$ cat config.mk
export PLATFORM = asap7
export DESIGN_NAME = alu_sequencer
export DESIGN_NICKNAME = d
export VERILOG_FILES = /design/src/rtl/alu_sequencer.sv
export SDC_FILE = /design/constraint.sdc
export NUM_CORES = 1
export LEC_CHECK = 0
export ABC_AREA = 0
export BUFFER_PORTS_ARGS = -buffer_cell BUFx4_ASAP7_75t_R
export CORE_ASPECT_RATIO = 0.9
export CORE_MARGIN = 2.5
export CORE_UTILIZATION = 56
export CORNER = BC
export DETAILED_ROUTE_END_ITERATION = 8
export GPL_ROUTABILITY_DRIVEN = 0
export PLACE_DENSITY = 0.85
export SLEW_MARGIN = 15
export SYNTH_ARGS = -nofsm -noshare
export SYNTH_HDL_FRONTEND = slang
export SYNTH_SLANG_ARGS = --single-unit
$ cat constraint.sdc
# times in ps, capacitances in fF
create_clock -name clk -period 300 [get_ports clk]
set_input_delay 30 -clock clk [delete_from_list [all_inputs] [get_ports clk]]
set_output_delay 30 -clock clk [all_outputs]
set_load 5 [all_outputs]
$ cat src/rtl/alu_sequencer.sv
// Initiator for the ALU operand/opcode interface. Holds one command at the ALU,
// waits a programmable settle time, then returns the captured RESULT/FLAGS.
module alu_sequencer #(
  parameter int N             = 4,
  parameter int SETTLE_CYCLES = 1
) (
  input  logic         clk,
  input  logic         rst,
  input  logic         cmd_valid,
  output logic         cmd_ready,
  input  logic [N-1:0] cmd_a,
  input  logic [N-1:0] cmd_b,
  input  logic [2:0]   cmd_op,
  output logic [N-1:0] alu_a,
  output logic [N-1:0] alu_b,
  output logic [2:0]   alu_uc,
  input  logic [N-1:0] alu_result,
  input  logic [3:0]   alu_flags,
  output logic         rsp_valid,
  input  logic         rsp_ready,
  output logic [N-1:0] rsp_result,
  output logic [3:0]   rsp_flags,
  output logic [2:0]   rsp_op,
  output logic         rsp_err,
  output logic         busy,
  output logic [7:0]   done_count
);

  typedef enum logic [1:0] {IDLE, SETTLE, RESP} state_t;

  typedef struct packed {
    logic [N-1:0] result;
    logic [3:0]   flags;
    logic [2:0]   op;
    logic         err;
  } rsp_t;

  localparam logic [3:0] CNT_INIT = 4'(SETTLE_CYCLES - 1);
  localparam logic [2:0] OP_ILL   = 3'd7;

  state_t     state, state_nxt;
  logic [3:0] cnt;
  rsp_t       rsp_q;
  logic       accept;

  assign cmd_ready  = (state == IDLE) && !rst;
  assign accept     = cmd_valid && cmd_ready;
  assign rsp_valid  = (state == RESP);
  assign busy       = (state != IDLE);
  assign rsp_result = rsp_q.result;
  assign rsp_flags  = rsp_q.flags;
  assign rsp_op     = rsp_q.op;
  assign rsp_err    = rsp_q.err;

  always_comb begin
    state_nxt = state;
    case (state)
      IDLE:    if (accept) state_nxt = (cmd_op == OP_ILL) ? RESP : SETTLE;
      SETTLE:  if (cnt == 4'd0) state_nxt = RESP;
      RESP:    if (rsp_ready) state_nxt = IDLE;
      default: state_nxt = IDLE;
    endcase
  end

  always_ff @(posedge clk) begin
    if (rst) begin
      state      <= IDLE;
      cnt        <= 4'd0;
      alu_a      <= '0;
      alu_b      <= '0;
      alu_uc     <= '0;
      rsp_q      <= '0;
      done_count <= 8'd0;
    end else begin
      state <= state_nxt;
      case (state)
        IDLE: if (accept) begin
          // Illegal opcodes never reach the ALU; answer immediately with an error.
          if (cmd_op != OP_ILL) begin
            alu_a  <= cmd_a;
            alu_b  <= cmd_b;
            alu_uc <= cmd_op;
            cnt    <= CNT_INIT;
          end else begin
            rsp_q <= '{result: '0, flags: 4'd0, op: OP_ILL, err: 1'b1};
          end
        end
        SETTLE: begin
          if (cnt == 4'd0)
            rsp_q <= '{result: alu_result, flags: alu_flags, op: alu_uc, err: 1'b0};
          else
            cnt <= cnt - 4'd1;
        end
        RESP: if (rsp_ready && done_count != 8'hFF) done_count <= done_count + 8'd1;
        default: ;
      endcase
    end
  end

endmodule

======== Yosys cells after proc, flatten, opt, wreduce, memory -nomap -nowiden ========
Cells that the tools add are included.
operators by class
  reduce and logical (&&, ||, !) cells .... 13
  equal/unequal tests ..................... 11
  add/sub/neg operators ................... 2
  muxes and demuxes ....................... 13
operators with widths
  operator               number
  $mux W12               3
  $pmux W12 S2           1
  $mux W4                3
  $add A8 B1 Y8 const B  1
  $mux W2                4
  $ne A2 B2 Y1 const B   4
  $ne A8 B8 Y1 const B   1
  $pmux W4 S2            1
  $reduce_and A4 Y1      2
  $pmux W2 S3            1
  $reduce_and A3 Y1      2
  $logic_not A4 Y1       1
  $ne A2 B1 Y1 const B   2
  $reduce_bool A2 Y1     2
  $sub A4 B1 Y4 const B  1
  $eq A3 B3 Y1 const B   1
  $logic_and A1 B1 Y1    3
  $ne A3 B3 Y1 const B   1
  $eq A2 B1 Y1 const B   1
  $eq A2 B2 Y1 const B   1
  $logic_not A2 Y1       1
  $reduce_and A2 Y1      1
  $logic_not A1 Y1       1
word-level totals
  register bits after elaboration ......... 37

======== Longest topological paths before layout ========
  depth in word-level cells ............... 5
  mapped depth ............................ 7

======== Worst setup path before layout ========
No wires, ideal clock.
  path type ............................... register to register
  start ................................... reg state[0]
  end ..................................... reg alu_a[0]
  buffers on the path ..................... 2
  setup time .............................. 15.2 ps
  path slack .............................. 128.5 ps
  stages on the path, launching flop included .. 7
  clock period less this slack ............ 171.5 ps
  data arrival time ....................... 156.3 ps
  cells stage by stage .................... DFFHQNx1 -> NAND2x2 -> OR4x1 -> BUFx6f -> BUFx12f -> NAND2x1 -> OA211x2
between the ends
  word-level cells in the longest chain between the ends .. 4
RTL lines
  what                                    RTL line  text
  from (decl)                             41        state_t state, state_nxt;
  from (signal assigned)                  75        state <= state_nxt;
  $logic_not A2 Y1 (*)                    46, 76
  $logic_and A1 B1 Y1                     46        assign cmd_ready = (state == IDLE) && !rst;
  $logic_and A1 B1 Y1                     47        assign accept = cmd_valid && cmd_ready;
  $reduce_and A3 Y1 (no source line) (*)  -
  to (signal assigned)                    80        alu_a <= cmd_a;
  to (decl)                               14        output logic [N-1:0] alu_a,
Every way passes the cells marked *; elsewhere a longest branch is shown, timed or not.
A chain may end at the register's enable or synchronous reset.

======== Worst setup path in the final report ========
  start ................................... reg state[0]
  end ..................................... reg cnt[2]
between the ends
  word-level cells in the longest chain between the ends .. 5
  elaborated cells on any way between the ends .. 10
  classes of those cells .................. eq/ne: 4; mux: 1; reduce/logical: 5
RTL lines
  what                                RTL line  text
  $logic_not A2 Y1                    46, 76
  $logic_and A1 B1 Y1                 46
  $logic_and A1 B1 Y1                 47
  $ne A2 B2 Y1 (no source line)       -
  $reduce_and A4 Y1 (no source line)  -
  to (signal assigned)                92        cnt <= cnt - 4'd1;
  to (decl)                           42        logic [3:0] cnt;
Parallel ways exist; a longest one is shown, timed or not.

==> reports/metrics.cfg <==
[place]
place_ws_ps=82.2
dp_hpwl_um=434
numPortBuffers=56

[grt]
grt_usage_pct=4.88
grt_first_pass_wirelength_um=884
grt_max_degree=29
grt_pass1_vias=1810
overflow=0

[clock_tree]
cts_hold_buf=0
cts_setup_buffers=0
root_buffer=BUFx2
cts_resized=0
cts_buffers=5
cts_tree=done
clock_sinks=37
cts.clk_slew.worst_paths_ps=25
clock_path_buffers=2
cts_max_level=2
clk_latency_ps=38

[worst_setup_path]
crit_fanout=22
rrSetupSlack_ps=91
critPathCaptureType=flip-flop
rr_worst_depth=3
worstPathArrival_ps=247
rr_endpoint=cnt[2]$_SDFFE_PP0P_
critPathRequiredTime_ps=338
r2r_start=state[0]$_SDFFE_PP0P_
crit_type=flip-flop to flip-flop
start_kind=flip-flop

[sta]
rsz0062_at_grt=no
tightest_slew_ps=137
fmax_mhz=4780
max_slew_margin_pct=57.3
setup_violations=0
hold_viol=0
drv_slew=0
tns_ps=0
min_period_over_period_pct=69.7
setup_ws_ps=91.0
finalClockSkew_ps=2.69
post-route-min-period_ps=209

[routing]
drcViolationCount=0
final_antenna_net_count=0
wl_per_cell_um=1.81
via_per_inst=6.43
vias=1954
drt_wl_total_um=551
dr.pass1.iters=3
drt_iter0_drc=79

[synth]
ys_types=31
syn_nets=227
synth-seq-cells=37
netlist_area_sq_um=26.0
synth_cells=204
ys_seq_area_share_pct=41.5
yosys_warnings=1
syn_avg_cell_area_sq_um=0.127

[power]
p_sw_share_pct=26.1
combPwrFrac_pct=17.3
p_int_mw=0.299
ir_worst_vdd_v=0.00470
switchingPower_mw=0.106
p_leak_nw=20.2
seqPwrFrac_pct=49.5
power.density_nw_per_um2=12300
p_clk_share_pct=33.2

[finish]
drive_gt1_share_pct=34.1
n_fill_cell=234
fin_nets=280
area_delta_synth_final_pct=26.3
layout_common_cells=BUFx4, INVx1, DFFHQNx1
diodes=0
final_common_cell=BUFx4

[flow_run]
maxCapViolations=0

[outcome]
status=complete, no violations

[die]
die_x_um=12.2
row_count=23
start_util_pct=58.7
num_io_pins=57
coreArea_sq_um=44.3
fp.dieH_um=11.5
dieArea_sq_um=140

[min_path]
hold_depth=3
min_to=alu_uc[1]$_SDFFE_PP0P_
holdCritPathClass=input port to flip-flop
min_from=cmd_op[1]

## metrics by stage
stage | utilization, % | power [mW] | instances | hold WS (ps) | area [sq um]
floorplan | - | 0.255 | 204 | 36.5 | 26.0
global placement | 72.1 | 0.278 | 296 | 39.0 | 31.9
detailed placement | 72.1 | 0.279 | 296 | 39.1 | 31.9
CTS | 74.1 | 0.407 | 304 | 11.4 | 32.8
global route | 74.1 | 0.417 | 304 | 10.3 | 32.8
finish | 74.1 | 0.405 | 304 | 12.1 | 32.8
## cell families (layout without fill, tap and decap cells)
group                  after synthesis  in the layout  share of synthesized area [%]
AOI/OAI and AO/OA                   41             41                           19.7
buffers and inverters               55            109                           12.4
DFF                                 37             37                           41.5
and+or+nand+nor                     71             71                           26.3
## final cells by class
class / instances / area (sq um) / share of cell area [%]
Clock buffer: 8 / 0.904 / 2.76
Inverter: 42 / 1.84 / 5.60
Timing Repair Buffer: 59 / 5.98 / 18.2
Sequential cell: 37 / 10.8 / 32.9
Multi-Input combinational cell: 112 / 12.0 / 36.4
Tap cell: 46 / 1.34 / 4.09
## registers in the layout, summed over array words and instances (netlist names)
name        flops
rsp_result      4
cnt             4
alu_b           4
alu_a           4
rsp_err         1
state           2
done_count      8
rsp_op          3
alu_uc          3
rsp_flags       4
## worst max-delay path by stage
stage	start	end	slack, ps	cells past startpoint
finish	state[0]$_SDFFE_PP0P_	cnt[2]$_SDFFE_PP0P_	91	3
global route	state[0]$_SDFFE_PP0P_	cnt[2]$_SDFFE_PP0P_	84	3
CTS	state[0]$_SDFFE_PP0P_	cnt[2]$_SDFFE_PP0P_	93	3
detailed placement	rst	cnt[2]$_SDFFE_PP0P_	82	3
global placement	rst	cnt[2]$_SDFFE_PP0P_	85	3
floorplan	state[0]$_SDFFE_PP0P_	alu_a[0]$_SDFFE_PP0P_	129	6
## cell usage after synthesis
library cell   n  area [sq um]
AO21x1        10         0.875
AOI211x1       4         0.700
AO31x2         1         0.233
BUFx2          7         0.510
AND4x1         3         0.306
DFFHQNx1      37          10.8
INVx1         42          1.84
OA211x2        9          1.05
AND4x2         1         0.117
NAND2x1       10         0.875
OAI21x1        4         0.467
NAND2x2        1         0.146
BUFx12f        1         0.262
NOR2x1        12          1.05
AND3x1        11         0.962
OR5x1          1         0.117
AND2x2         4         0.350
OA21x2         1         0.102
NAND3x1        1         0.160
OR3x1          9         0.787
OR4x1          6         0.612
AOI22x1        1         0.146
BUFx6f         3         0.437
AOI221x1       3         0.612
AND3x2         1         0.102
AOI21x1        6         0.700
AND2x4         1         0.146
BUFx3          2         0.175
AO32x1         2         0.233
AND5x1         8         0.933
OR2x2          2         0.175
## routing by layer
metal	wire length (um)	track usage (%)
M5	58	3.40
M3	228	8.18
M6	0	0
M7	0	0
M4	64	3.12
M2	200	9.60
## power by group through the flow
stage / Clock [mW] / Combinational (mW) / Sequential (mW)
finish: 0.134 / 0.0702 / 0.200
global route: 0.143 / 0.0734 / 0.201
CTS: 0.136 / 0.0710 / 0.200
detailed placement: 0 / 0.0709 / 0.208
global placement: 0 / 0.0705 / 0.208
floorplan: 0 / 0.0482 / 0.207
## worst max-delay path, stage by stage, from the launching register on
cell and delay (ps):
DFFHQNx1 59, NAND2x2 11, OR4x1 77, OA211x2 58
Note: power is estimated with default switching activity, not from simulation.
